## config.mk

```make
export PLATFORM = ihp-sg13g2
export DESIGN_NAME = gpio_port
export DESIGN_NICKNAME = d
export VERILOG_FILES = /design/src/rtl/gpio_port.sv
export SDC_FILE = /design/constraint.sdc
export NUM_CORES = 1
export LEC_CHECK = 0
export BUFFER_PORTS_ARGS = -buffer_cell sg13g2_buf_2
export CELL_PAD_IN_SITES_DETAIL_PLACEMENT = 1
export CELL_PAD_IN_SITES_GLOBAL_PLACEMENT = 1
export CORE_ASPECT_RATIO = 0.75
export CORE_MARGIN = 22
export CORE_UTILIZATION = 33
export CTS_CLUSTER_DIAMETER = 100
export CTS_CLUSTER_SIZE = 7
export DETAILED_ROUTE_END_ITERATION = 16
export PLACE_DENSITY = 0.86
export RECOVER_POWER = 100
export SKIP_LAST_GASP = 1
export SYNTH_ARGS = -nofsm -noshare
export SYNTH_HDL_FRONTEND = slang
export SYNTH_SLANG_ARGS = --single-unit
```

## constraint.sdc

```tcl
create_clock -name clk -period 1.4 [get_ports clk]
set_clock_uncertainty 0.1 [all_clocks]
set_input_delay 0.28 -clock clk [delete_from_list [all_inputs] [get_ports clk]]
set_output_delay 0.28 -clock clk [all_outputs]
set_load 0.01 [all_outputs]
```

## src/rtl/gpio_port.sv

```systemverilog
// GPIO port: registered outputs, synchronized inputs with optional per-bit debounce.
// Optional feature macro: GPIO_DEBOUNCE_EN (per-bit debounce counters).

module gpio_in_bit #(
  parameter int DEBOUNCE_CYCLES = 4
) (
  input  logic clk,
  input  logic rst,
  input  logic sync_i,
  output logic stable_o,
  output logic stable_d_o
);
  logic stable_q, stable_d;

`ifdef GPIO_DEBOUNCE_EN
  localparam int CW = $clog2(DEBOUNCE_CYCLES) + 1;
  localparam logic [CW-1:0] CNT_MAX = CW'(DEBOUNCE_CYCLES - 1);

  logic [CW-1:0] cnt_q, cnt_d;

  // Any sample matching the accepted level restarts the hold count.
  always_comb begin
    stable_d = stable_q;
    cnt_d    = cnt_q + 1'b1;
    if (sync_i == stable_q) begin
      cnt_d = '0;
    end else if (cnt_q == CNT_MAX) begin
      stable_d = sync_i;
      cnt_d    = '0;
    end
  end

  always_ff @(posedge clk or posedge rst) begin
    if (rst) begin
      stable_q <= 1'b0;
      cnt_q    <= '0;
    end else begin
      stable_q <= stable_d;
      cnt_q    <= cnt_d;
    end
  end
`else
  // Threshold has no effect without counters.
  if (DEBOUNCE_CYCLES < 1) begin : g_dc_ignored
  end

  assign stable_d = sync_i;

  always_ff @(posedge clk or posedge rst) begin
    if (rst) stable_q <= 1'b0;
    else     stable_q <= stable_d;
  end
`endif

  assign stable_o   = stable_q;
  assign stable_d_o = stable_d;
endmodule

module gpio_port #(
  parameter int IN_WIDTH        = 8,
  parameter int OUT_WIDTH       = 8,
  parameter int DEBOUNCE_CYCLES = 4
) (
  input  logic                 clk,
  input  logic                 rst,
  input  logic                 gpio_wren,
  input  logic [31:0]          bus_wrdata,
  output logic [31:0]          gpio_rddata,
  input  logic [IN_WIDTH-1:0]  gpio_in_pins,
  output logic [OUT_WIDTH-1:0] gpio_out_pins,
  output logic                 in_changed
);
  logic [OUT_WIDTH-1:0] out_q;
  logic [IN_WIDTH-1:0]  sync1_q, sync2_q;
  logic [IN_WIDTH-1:0]  stable, stable_d;
  logic                 chg_q;

  always_ff @(posedge clk or posedge rst) begin
    if (rst) begin
      out_q   <= '0;
      sync1_q <= '0;
      sync2_q <= '0;
      chg_q   <= 1'b0;
    end else begin
      if (gpio_wren) out_q <= bus_wrdata[OUT_WIDTH-1:0];
      sync1_q <= gpio_in_pins;
      sync2_q <= sync1_q;
      chg_q   <= |(stable_d ^ stable);
    end
  end

  for (genvar i = 0; i < IN_WIDTH; i++) begin : g_in
    gpio_in_bit #(.DEBOUNCE_CYCLES(DEBOUNCE_CYCLES)) u_bit (
      .clk       (clk),
      .rst       (rst),
      .sync_i    (sync2_q[i]),
      .stable_o  (stable[i]),
      .stable_d_o(stable_d[i])
    );
  end

  if (OUT_WIDTH < 32) begin : g_wr_unused
    logic unused_wrdata;
    assign unused_wrdata = ^bus_wrdata[31:OUT_WIDTH];
  end

  always_comb begin
    gpio_rddata                = '0;
    gpio_rddata[IN_WIDTH-1:0]  = stable;
  end

  assign gpio_out_pins = out_q;
  assign in_changed    = chg_q;
endmodule

```

== Yosys cells after proc, flatten, opt, wreduce, memory -nomap -nowiden ==
Cells that the tools add are included.

* Bitwise operators: 1
* Reduce and logical (&&, ||, !) cells: 1

{| class="wikitable"
|+ Operator list
! operator !! count
|-
| 8-bit OR reduction || 1
|-
| 8-bit bitwise XOR || 1
|}

* Bits in registers: 33
* Input bits: 43
* Word-level logic and storage cells: 14

== Longest topological paths before layout ==
Gate-level depths: netlist of run 1.

* Depth after elaboration: 2
* Gate-level depth with buffers: 3
* Mapped depth without buffers: 3

== Cells and area by module ==
Synthesis of run 1 repeated with hierarchy kept, for this count alone.

* Cell total of the unflattened synthesis: 95
* Area, all modules: 2219.0 um^2

{| class="wikitable"
|+ By module, submodules not included
! module !! times used !! cells each !! area an instance (um^2) !! sequential area each (um^2)
|-
| gpio_port || 1 || 71 || 1711.0 || 1224.7
|-
| gpio_in_bit || 8 || 3 || 63.5 || 49.0
|}

== Worst setup path before layout of run 1 ==
No wires, ideal clock.

* Path type: in2reg
* Start point: input port gpio_wren
* End point: register out_q[0], in the netlist gpio_out_pins[0]
* Data arrival time: 0.559 ns
* Data required time: 1.178 ns
* Slack: 0.619 ns
* Stages on the path: 2
* Buffers on the path: 1
* Path through: buf_2 mux2_1

{| class="wikitable"
|+ RTL lines
! item !! line !! text
|-
| from (decl) || 66 || <nowiki>input logic gpio_wren,</nowiki>
|-
| to (signal assigned) || 85 || <nowiki>if (gpio_wren) out_q <= bus_wrdata[OUT_WIDTH-1:0];</nowiki>
|-
| to (decl) || 73 || <nowiki>logic [OUT_WIDTH-1:0] out_q;</nowiki>
|}

No word-level cell between the ends.

== Worst setup path after layout of run 1 ==
* Start point: register out_q[6], in the netlist gpio_out_pins[6]
* End point: output port gpio_out_pins[6]

{| class="wikitable"
|+ RTL lines
! item !! line !! text
|-
| to (decl) || 70 || <nowiki>output logic [OUT_WIDTH-1:0] gpio_out_pins,</nowiki>
|}

No word-level cell between the ends.

==> results of run 1 <==
## Yosys cell counts
master / number / area, um2
buf_1: 32 / 232
xor2_1: 8 / 116
tielo: 1 / 7.26
buf_2: 1 / 9.07
nor4_1: 2 / 21.8
nand2_1: 1 / 7.26
inv_1: 1 / 5.44
dfrbpq_1: 33 / 1620
mux2_1: 8 / 145
## flip-flops by register name (all words and copies together), names as in the netlist
signal / count
sync1_q: 8
g_in.u_bit.stable_o: 8
sync2_q: 8
gpio_out_pins: 8
in_changed: 1
## metal layers
layer	vias to the layer above	wire length, um	track usage [%]
Metal1	336	-	-
Metal4	0	0	0
Metal2	254	1840	8.14
Metal3	0	2080	6.96
Metal5	-	0	0
## cells in the final DEF, fill, tap and decap left out
cell type and count:
inv_1 8, dfrbpq_1 33, xor2_1 8, mux2_1 8, buf_2 16, nand2_1 1, tielo 24, buf_4 9
nor4_1 2, buf_1 24
## logic make-up (layout without fill, tap and decap cells)
family	count (synthesis)	after routing	synth area share (%)
buffers and inverters	34	57	11.4
and+or+nand+nor	3	3	1.34
DFF	33	33	74.8
xor gates and xnor gates	8	8	5.37
other	1	24	0.336
muxes	8	8	6.72
## per-stage QoR
stage / hold WS (ns) / std cells / power (W) / setup WS (ns) / util (%)
after floorplan: 0.0836 / 110 / 0.00140 / 0.240 / -
after global placement: 0.0840 / 117 / 0.00143 / 0.412 / 38.5
after detailed placement: 0.0861 / 117 / 0.00144 / 0.398 / 38.5
after CTS: 0.0377 / 133 / 0.00190 / 0.485 / 41.2
after global routing: 0.0208 / 133 / 0.00195 / 0.432 / 40.6
final: 0.0500 / 133 / 0.00188 / 0.479 / 40.6
## power by group through the flow
stage / Combinational [W] / Clock, W / Sequential [W]
final: 0.000104 / 0.000457 / 0.00132
after detailed placement: 0.000110 / 0 / 0.00133
after floorplan: 0.0000698 / 0 / 0.00133
after CTS: 0.000109 / 0.000473 / 0.00132
after global routing: 0.000115 / 0.000513 / 0.00132
after global placement: 0.000105 / 0 / 0.00133
## path summary, 6_finish.rpt
| path | start | end | cells after the start |
|---|---|---|---|
| max | gpio_out_pins[6] | gpio_out_pins[6] | 1 |
| min | gpio_in_pins[4] | sync1_q[4] | 1 |
| min reg2reg | sync1_q[0] | sync2_q[0] | 0 |
| min in group asynchronous | rst | gpio_out_pins[0] | 2 |
| max in group asynchronous | rst | sync2_q[4] | 3 |
| max reg2reg | sync2_q[5] | in_changed | 3 |
## area by class of cell
class,count,area share (%)
Sequential cell,33,62.8
Timing Repair Buffer,40,12.4
Multi-Input combinational cell,19,11.3
Tie cell,24,6.77
Clock buffer,9,5.07
Clock inverter,7,1.48
Inverter,1,0.211
==> flow_results.org, run 1 <==
** Status
- Run status :: completed

** Route
- Summed over all layers, the routed wires come to around 4000 um.
- Vias :: ~600
- Once detail routing completed, the nets flagged for antenna violations numbered 0.
- Routed via count divided by cell count :: roughly 4.4
- Dividing the detail-routed wire length by the instance count gives roughly 30 um.
- Length of the first detailed-routing pass in iterations :: 4
- Count of unresolved DRC violations after routing :: 0
- The detailed router finished its first iteration with 8 violations.

** Layout
- Registers take between 1500 and 2000 um2.
- The number of antenna diodes in the final layout is 0.
- Area of the multi-input gates :: 290 um2
- Final instance area :: 2570 um2
- # fillers :: around 430
- Growth of design area from synthesis to finish :: 19.1%
- Total Nets Final :: between 150 and 200
- Ratio of cells with drive above 1 in the final layout :: a little under a fifth

** Power
- Sequential power share :: a little over two thirds
- Of the total power, the clock network draws 24.3%.
- Combinational logic is responsible for between 5 and 6% of the overall power.
- Cell internal power was estimated by the tool at 0.00159 W.
- Worst vdd rail ir drop :: just over 0.003 V
- Net switching power figure :: approximately 0.00028 W
- In this run the static leakage power is around 240 nW.
- Dividing total power by cell area gives a power density of between 700 and 800 nW/um2.
- Net switching is 15.1% of the power.

** Synth
- Cell count after synthesis :: 87
- Yosys warning total :: 1
- After synthesis, the mean cell area works out to between 20 and 25 um2.
- Synthesized cell area :: approximately 2200 um2
- Register area share after synthesis :: between 70% and 80%
- Number of synthesized register bits :: 33
- Count of unique library cells instantiated by Yosys :: 9

** Timing
- Setup violations remaining at the end of the flow were counted as 0.
- Fin crit period :: about 0.92 ns
- The max-fanout violation count was 0.
- Final Hold Vio Count :: 0
- Number of pins with negative max-slew slack in the final report :: 0
- Worst slew margin relative to its limit :: 91.3%
- Unrepaired setup endpoints after global routing :: false
- Fin crit share :: 65.8%
- Highest achievable clock rate :: about 1.1 GHz
- For the pin with the worst max-slew slack, the measured transition is between 0.2 and 0.25 ns.
- Setup tns final :: 0 ns

** Floorplanning
- Core Area :: approximately 6300 um2
- In this run the horizontal extent of the chip is roughly 140 um.
- Chip Height :: around 110 um
- Across the placement rows, the number of tap cells is 0.
- During I/O placement, the number of pins put on the boundary was 84.
- Effective utilization at floorplan :: about a third
- Area of the die :: 15700 um2
- Cell row count :: 18

** Clocking
- CTS tree :: built
- In this run the clock root is driven by a buf_4.
- Counting the buffers created by CTS gives 9.
- The tree built by TritonCTS fans out to 33 sinks.
- Total of cells resized after clock tree synthesis :: 0
- The H-tree generated during clock tree synthesis spans 3 levels.
- Clk Latency, worst-skew pair :: 0.22 ns
- Post-CTS Hold Buffers :: 0
- Clock-pin slew on the worst setup and hold paths :: approximately 0.040 ns
- No sink is reached through more buffers than the 2 on the longest clock path.
- Setup Buffers After CTS :: 0

** Critical path
- On the critical path the largest part of the delay comes from flip-flops.
- Number of buffer and inverter stages on the critical path :: 1
- Largest fanout on the critical path :: 2
- Worst setup path category :: reg -> out
- On the worst path, the slowest cell contributes a delay of 0.21 ns.
- Setup slack on the worst reg-to-reg path comes out at between 0.6 and 0.7 ns.
- STA classifies the critical path endpoint as an output pin.
- Critical path arrival :: approximately 0.54 ns
- The largest individual stage delay along the critical path comes from the cell dfrbpq_1.
- Required time worst endpoint :: about 1.0 ns
- The worst setup path is launched from a register.
- Critical path, cell by cell :: buf_1

** GRT
- Total gr overflow :: 0
- Via count of the first global-routing pass :: slightly below 700
- The first global-routing pass estimated 5590 um of wire.
- Number of antenna violations at the first check in global routing :: 0
- Entering global routing, the biggest net connects 9 pins.
- Overall Global Routing Usage :: ~3.7%

** Placement
- Final weighted congestion of routability-driven global placement :: between 0.6 and 0.7
- Count of buffers inserted at the top-level ports :: 35
- After detailed placement, the total cell area comes to approximately 2400 um2.
- Once detailed placement completed, the half-perimeter wirelength came to about 3300 um.

** Job
- Max Cap Viol :: 0

** Worst hold path
- Hold crit path type :: in -> reg
Power figures use the tool's default switching activity.
==> inputs of run 2 (changes only) <==
Clock period 1.4 ns to 0.9 ns, I/O delays scaled along.
==> run 2 against run 1 <==
  * Critical path depth stayed put
  * Register-to-register slack worse by 0.50 ns
  * Highest routed layer unchanged
  * Sequential share of layout area is 3.0 points lower
  * Die area stayed put
  * Critical endpoint is now gpio_out_pins[0]
  * Count of clock-buffer cells in the layout stayed put
  * Combinational power is 81% higher
==> flow_results.org, run 2 (synthesis results as in run 1) <==
** Placement
- The number of cells in the design after placement was 116 (-0.85%).
- The number of buffers inserted by port buffering was 35 (unchanged).
- Final weighted congestion of routability-driven global placement :: 0.618 (-0.53%)
- HPWL reported at the end of detailed placement :: 3270 um (-0.88%)
- Setup WS pre-CTS :: 0.134 ns (-0.264 ns)

** Critical path
- Reg-to-reg slack, setup :: 0.14 ns (-0.50 ns)
- The critical-path maximum fanout is 2 (unchanged).
- STA classifies the critical path endpoint as an output pin.
- Reg-to-reg critical path startpoint :: sync2_q[5]
- The cell count of the worst reg-to-reg path came to 3 (unchanged).
- Required time worst endpoint :: 0.62 ns (-0.40 ns)
- Critical path, cell by cell :: buf_1
- The endpoint identified for the worst register-to-register timing path is in_changed.
- The number of buffers and inverters on the critical path is 1 (unchanged).
- Top cell family by delay on the critical path :: flip-flops
- Worst setup path category :: reg -> out
- The arrival time of the worst setup path came to 0.53 ns (about the same).
- The biggest cell delay along the critical path is 0.20 ns (about the same).
- The slowest stage of the critical path is the dfrbpq_1 cell.
- CP startpoint kind :: register

** Worst hold path
- Hold Path Stages :: 2 (+1)
- End point of the most critical hold path :: gpio_out_pins[3]
- Hold crit path type :: in -> reg
- The startpoint identified for the worst hold timing path is bus_wrdata[3].

** Floorplanning
- The area of the core is 6340 um2 (unchanged).
- Area of the die :: 15700 um2 (unchanged)
- Number of tapcells :: 0 (unchanged)
- Effective utilization at floorplan :: 34.1% (unchanged)
- Cell row count :: 18 (unchanged)
- Number of top-level pins :: 84 (unchanged)
- The die outline height was 114 um (unchanged).
- The width of the die came to 137 um (unchanged).

** Layout
- Inserted Diodes :: 0 (unchanged)
- Final non-filler cell total :: 140 (+5.3%)
- The core utilization of the finished layout was 42.6% (+2.0 points).
- Ratio of cells with drive above 1 in the final layout :: 19.3% (+0.49 points)
- Compared with the post-synthesis result, the final layout area differs by 25.0%.
- The number of nets in the layout is 178 (+4.1%).
- In the layout the commonest cells are dfrbpq_1, tielo, buf_1.
- Most common cell after layout, fill and taps aside :: dfrbpq_1

** Timing
- Unrepaired setup endpoints after global routing :: false
- The max-fanout violation count is 0 (unchanged).
- Final Hold Vio Count :: 0 (unchanged)
- The post-route worst hold slack came to 0.0605 ns (+0.0105 ns).
- Dividing the final minimum period by the clock period gives about 90%.
- The final setup violation count was 0 (unchanged).
- The final worst-path setup slack is 0.0927 ns (-0.386 ns).
- The transition time at the pin with the least slew margin was 0.210 ns (-0.00877 ns).
- The routed design could run at a clock period as short as between 0.8 and 0.9 ns.
- The remaining max-slew budget at the tightest pin was 91.6% (+0.35 points).
- The count of pins over their slew limit is 0 (unchanged).
- Highest achievable clock rate :: between 1 and 1.5 GHz
- Setup tns final :: 0 ns (unchanged)

** Power
- The switching power came to 0.000464 W (+63%).
- Part of the power in combinational logic :: 6.4% (+0.9 points)
- Clock power share :: 24.5% (+0.2 points)
- Sequential power share :: 69.1% (-1.0 points)
- The power density relative to cell area was 1100 nW/um2 (+50%).
- Internal power contribution :: 0.00250 W (+57%)
- Worst vdd rail ir drop :: 0.00490 V (+60%)
- Leak pwr :: 234 nW (-0.98%)
- Switching portion of total power :: 15.7% (+0.51 points)

** Status
- Run status :: completed

** Route
- The total Metal4 wirelength after detailed routing is 0 um (unchanged).
- The count of TritonRoute iterations in the first routing pass came to 2 (-2).
- The aggregate routed wire length was 4140 um (+5.8%).
- The remaining routing DRC violations was 0 (unchanged).
- Residual antenna-violating net count after detailed routing :: 0 (unchanged)
- The per-cell routed wire length was 29.6 um (+0.51%).
- The initial DRC count came to 31 (+23).
- WL Metal3 :: 2110 um (+1.8%)
- Vias :: 619 (+4.9%)
- Uppermost layer routed :: Metal3
- Routed via count divided by cell count :: 4.42 (-0.33%)
- The sum of routed wire segments on Metal2 is 2030 um (+10%).

** Clocking
- The post-cts resize count came to 0 (unchanged).
- CTS tree :: built
- Clk Latency, worst-skew pair :: 0.21 ns (about the same)
- Maximum count of clock buffers along a single path :: 2 (unchanged)
- The maximum level of the CTS H-tree was 3 (unchanged).
- The sink count of the clock tree was 33 (unchanged).
- The total setup buffers inserted after CTS came to 0 (unchanged).
- Post-CTS Hold Buffers :: 8 (+8)
- Clock-pin slew on the worst setup and hold paths :: 0.04 ns (about the same)
- The root buffer cell chosen for the clock tree is buf_4.
- TritonCTS buffer count :: 9 (unchanged)

** GRT
- Via count of the first global-routing pass :: 741 (+7.4%)
- Global-route wire length before repair :: 5980 um (+7.0%)
- Number of antenna violations at the first check in global routing :: 0 (unchanged)
- The global routing usage summed across all routing layers was 3.83% (+0.091 points).
- Total gr overflow :: 0 (unchanged)
- The largest net degree at the start of global routing came to 9 (unchanged).

** Job
- Max Cap Viol :: 0 (unchanged)
[run 2: cell types whose count changed in the layout (fill, tap and decap cells not counted), sizes merged]
cell,delta
dlygate4sd3,+8
buf,-1
[run 2: worst max-delay path by stage]
stage,depth (start not counted),slack (ns),to,start
2_1_floorplan,1,0.16,g_in[0].u_bit.stable_o,rst
3_3_place_gp,3,0.16,in_changed,rst
3_5_place_dp,3,0.13,in_changed,sync2_q[5]
4_1_cts,1,0.1,gpio_out_pins[0],gpio_out_pins[0]
5_1_grt,1,0.05,gpio_out_pins[0],gpio_out_pins[0]
6_report,1,0.09,gpio_out_pins[0],gpio_out_pins[0]
[run 2: stage by stage]
stage	power [W]	instance area (um2)
after global placement	0.00223	2450
final	0.00296	2700
after detailed placement	0.00224	2450
after global routing	0.00306	2700
after floorplan	0.00217	2330
after CTS	0.00300	2750
[run 2: power by group through the flow]
stage	Combinational, W	Clock [W]	Sequential, W
floorplan	0.000109	0	0.00207
global placement	0.000167	0	0.00206
detailed placement	0.000178	0	0.00207
CTS	0.000200	0.000745	0.00205
global route	0.000208	0.000799	0.00205
finish	0.000188	0.000728	0.00205
[run 2: cell type report]
type	instances	area (um2)
Sequential cell	33	1620
Clock buffer	9	131
Inverter	1	5.44
Clock inverter	7	38.1
Timing Repair Buffer	47	446
Fill cell	412	3630
Tie cell	24	174
Multi-Input combinational cell	19	290
[run 2: per-layer routing]
layer	GRT usage (%)	up-vias
Metal3	6.92	0
Metal2	8.64	269
Metal1	-	350
Metal5	0	-
Metal4	0	0
==> inputs of run 3 (changes only) <==
Clock period 0.9 ns to 0.88 ns, I/O delays scaled along.
==> run 3 against run 2 <==
  * Sequential share of layout area is 0.48 points lower
  * Register-to-register slack worse by 0.03 ns
  * Via count rose by 2.9%
  * Critical endpoint is now sync2_q[3]
  * Clock power up 2%
==> flow_results.org, run 3 (synthesis results as in run 1) <==
** Clocking
- The maximum level of the CTS H-tree is 3 (unchanged).
- TritonCTS buffer count :: 9 (unchanged)
- The root buffer cell chosen for the clock tree is buf_4.
- Clk Latency, worst-skew pair :: 0.21 ns (about the same)
- Total of cells resized after clock tree synthesis :: 0 (unchanged)
- The clock tree buffer depth was 2 (unchanged).
- The sink count of the clock tree is 33 (unchanged).
- CTS tree :: built
- Clock-pin slew on the worst setup and hold paths :: 0.04 ns (about the same)

** Timing
- The final number of hold-violating endpoints came to 0 (unchanged).
- The max-fanout violation count was 0 (unchanged).
- The final setup violation count is 0 (unchanged).
- Based on the critical path, the design can be clocked at up to roughly 1.3 GHz.
- Fin crit period :: between 0.7 and 0.8 ns
- Setup repair after global routing left no endpoint under its margin.
- Setup tns final :: 0 ns (unchanged)
- The remaining max-slew budget at the tightest pin is 91.5% (-0.12 points).
- The transition time at the pin with the least slew margin was 0.213 ns (+0.00291 ns).
- The worst path uses about nine tenths of the clock period.
- The count of pins over their slew limit came to 0 (unchanged).

** Critical path
- Critical path, cell by cell :: buf_2 > inv_1 > buf_1 > buf_1
- The worst setup path is launched from an input port.
- The cell that appears most often on the critical path is buf_1.
- Stage delay of the slowest cell on the critical path :: 0.25 ns (+0.05 ns)
- Highest-delay cell along the critical path :: buf_1
- The required time of the worst setup path was 0.81 ns (+0.19 ns).
- Critical path arrival :: 0.73 ns (+0.20 ns)
- Reg2reg path depth :: 3 (unchanged)
- The critical-path maximum fanout was 8 (+6).
- The setup path with the least slack is of type in -> async.
- STA classifies the critical path endpoint as an asynchronous set/reset pin.

** Power
- The power density relative to cell area came to 1110 nW/um2 (+1.5%).
- The leakage component of the power is 232 nW (-0.70%).
- The highest ir drop seen on vdd was 0.00503 V (+2.7%).
- Total power after layout :: 0.00303 W (+2.3%)

** Floorplanning
- Number of tapcells :: 0 (unchanged)
- Area of the die :: 15700 um2 (unchanged)
- The die outline height came to 114 um (unchanged).
- The effective utilization at floorplan came to 34.1% (unchanged).
- The standard-cell row count is 18 (unchanged).
- The number of placed I/O pins is 84 (unchanged).
- The area of the core is 6340 um2 (unchanged).
- Die span in x :: 137 um (unchanged)

** GRT
- Global-route wire length before repair :: 5920 um (-0.97%)
- The largest net degree at the start of global routing came to 9 (unchanged).
- Number of antenna violations at the first check in global routing :: 0 (unchanged)
- The final global-route overflow total was 0 (unchanged).
- The number of global-route vias before repair is 767 (+3.5%).
- Overall Global Routing Usage :: 3.79% (-0.046 points)

** Layout
- The proportion of layout cells with a drive suffix above 1 came to 18.9% (-0.40 points).
- Final Util :: 43.0% (+0.34 points)
- Growth of design area from synthesis to finish :: 26.0%
- # fillers :: 412 (unchanged)
- The number of nets in the layout was 181 (+1.7%).
- Inserted Diodes :: 0 (unchanged)
- Most used cells in the layout excluding fill and tap cells :: dfrbpq_1, tielo, buf_1
- Leaving out fill and tap cells, the most frequent cell in the layout is dfrbpq_1.

** Route
- Wirelength, routed :: 4070 um (-1.6%)
- Residual antenna-violating net count after detailed routing :: 0 (unchanged)
- Count of unresolved DRC violations after routing :: 0 (unchanged)
- Vias :: 637 (+2.9%)
- The count of TritonRoute iterations in the first routing pass was 2 (unchanged).
- The via-per-instance ratio was 4.45 (+0.75%).
- Violation count after the first detailed-routing iteration :: 25 (-19%)
- The per-cell routed wire length was 28.5 um (-3.7%).

** Placement
- The HPWL after detailed placement is 3240 um (-0.78%).
- Final weighted congestion of routability-driven global placement :: 0.615 (-0.42%)
- The number of buffers inserted by port buffering came to 35 (unchanged).

** Job
- The number of violations of the max-capacitance limit was 0 (unchanged).

** Status
- The flow ran to the end, and the final reports show no timing, DRC or antenna violations.

** Worst hold path
- Hold Path Stages :: 2 (unchanged)
- Hold crit path type :: in -> reg
-- run 3: cell types whose count changed in the layout (fill, tap and decap cells not counted) --
cell,previous run,this run
buf_1,21,24
-- run 3: worst paths after layout --
kind / from / endpoint / slack (ns)
max: rst / sync2_q[3] / 0.08
min: bus_wrdata[3] / gpio_out_pins[3] / 0.05
max reg2reg: g_in[5].u_bit.stable_o / in_changed / 0.11
min reg2reg: sync1_q[5] / sync2_q[5] / 0.09
max in group clk: g_in[6].u_bit.stable_o / gpio_rddata[6] / 0.09
min in group asynchronous: rst / gpio_out_pins[6] / 0.08
-- run 3: power by group --
group / internal (W) / switching [W] / total, W
Combinational: 0.0000937 / 0.0000984 / 0.000192
Sequential: 0.00207 / 0.0000274 / 0.00209
Clock: 0.000398 / 0.000348 / 0.000746
-- run 3: worst max-delay path, delay by kind of cell --
family	cells	cell delay, ns
buffers and inverters	4	0.56
-- run 3: stage by stage --
step	setup WS (ns)	area [um2]	instances	hold WS (ns)
after floorplan	0.140	2330	110	0.0836
after global placement	0.146	2510	119	0.0847
after detailed placement	0.116	2510	119	0.0848
after CTS	0.0739	2810	143	0.0410
after global routing	0.0210	2720	143	0.0374
final	0.0812	2720	143	0.0521
-- run 3: layout make-up --
| type | instances | area, um2 | area share, % |
|---|---|---|---|
| Timing Repair Buffer | 50 | 468 | 17.2 |
| Clock buffer | 9 | 131 | 4.80 |
| Multi-Input combinational cell | 19 | 290 | 10.7 |
| Inverter | 1 | 5.44 | 0.200 |
| Sequential cell | 33 | 1620 | 59.4 |
| Clock inverter | 7 | 38.1 | 1.40 |
| Tie cell | 24 | 174 | 6.40 |
-- run 3: metal layers --
| layer | up-vias | global-route usage [%] | routed length [um] |
|---|---|---|---|
| Metal1 | 358 | - | - |
| Metal2 | 279 | 7.98 | 1940 |
| Metal3 | 0 | 7.23 | 2130 |
| Metal4 | 0 | 0 | 0 |
| Metal5 | - | 0 | 0 |
-- run 3: repair_timing --
item | in CTS | in global routing
endpoints found under the hold margin | 8 | 0
hold buffers | 8 | 0
setup buffers | 0 | 0
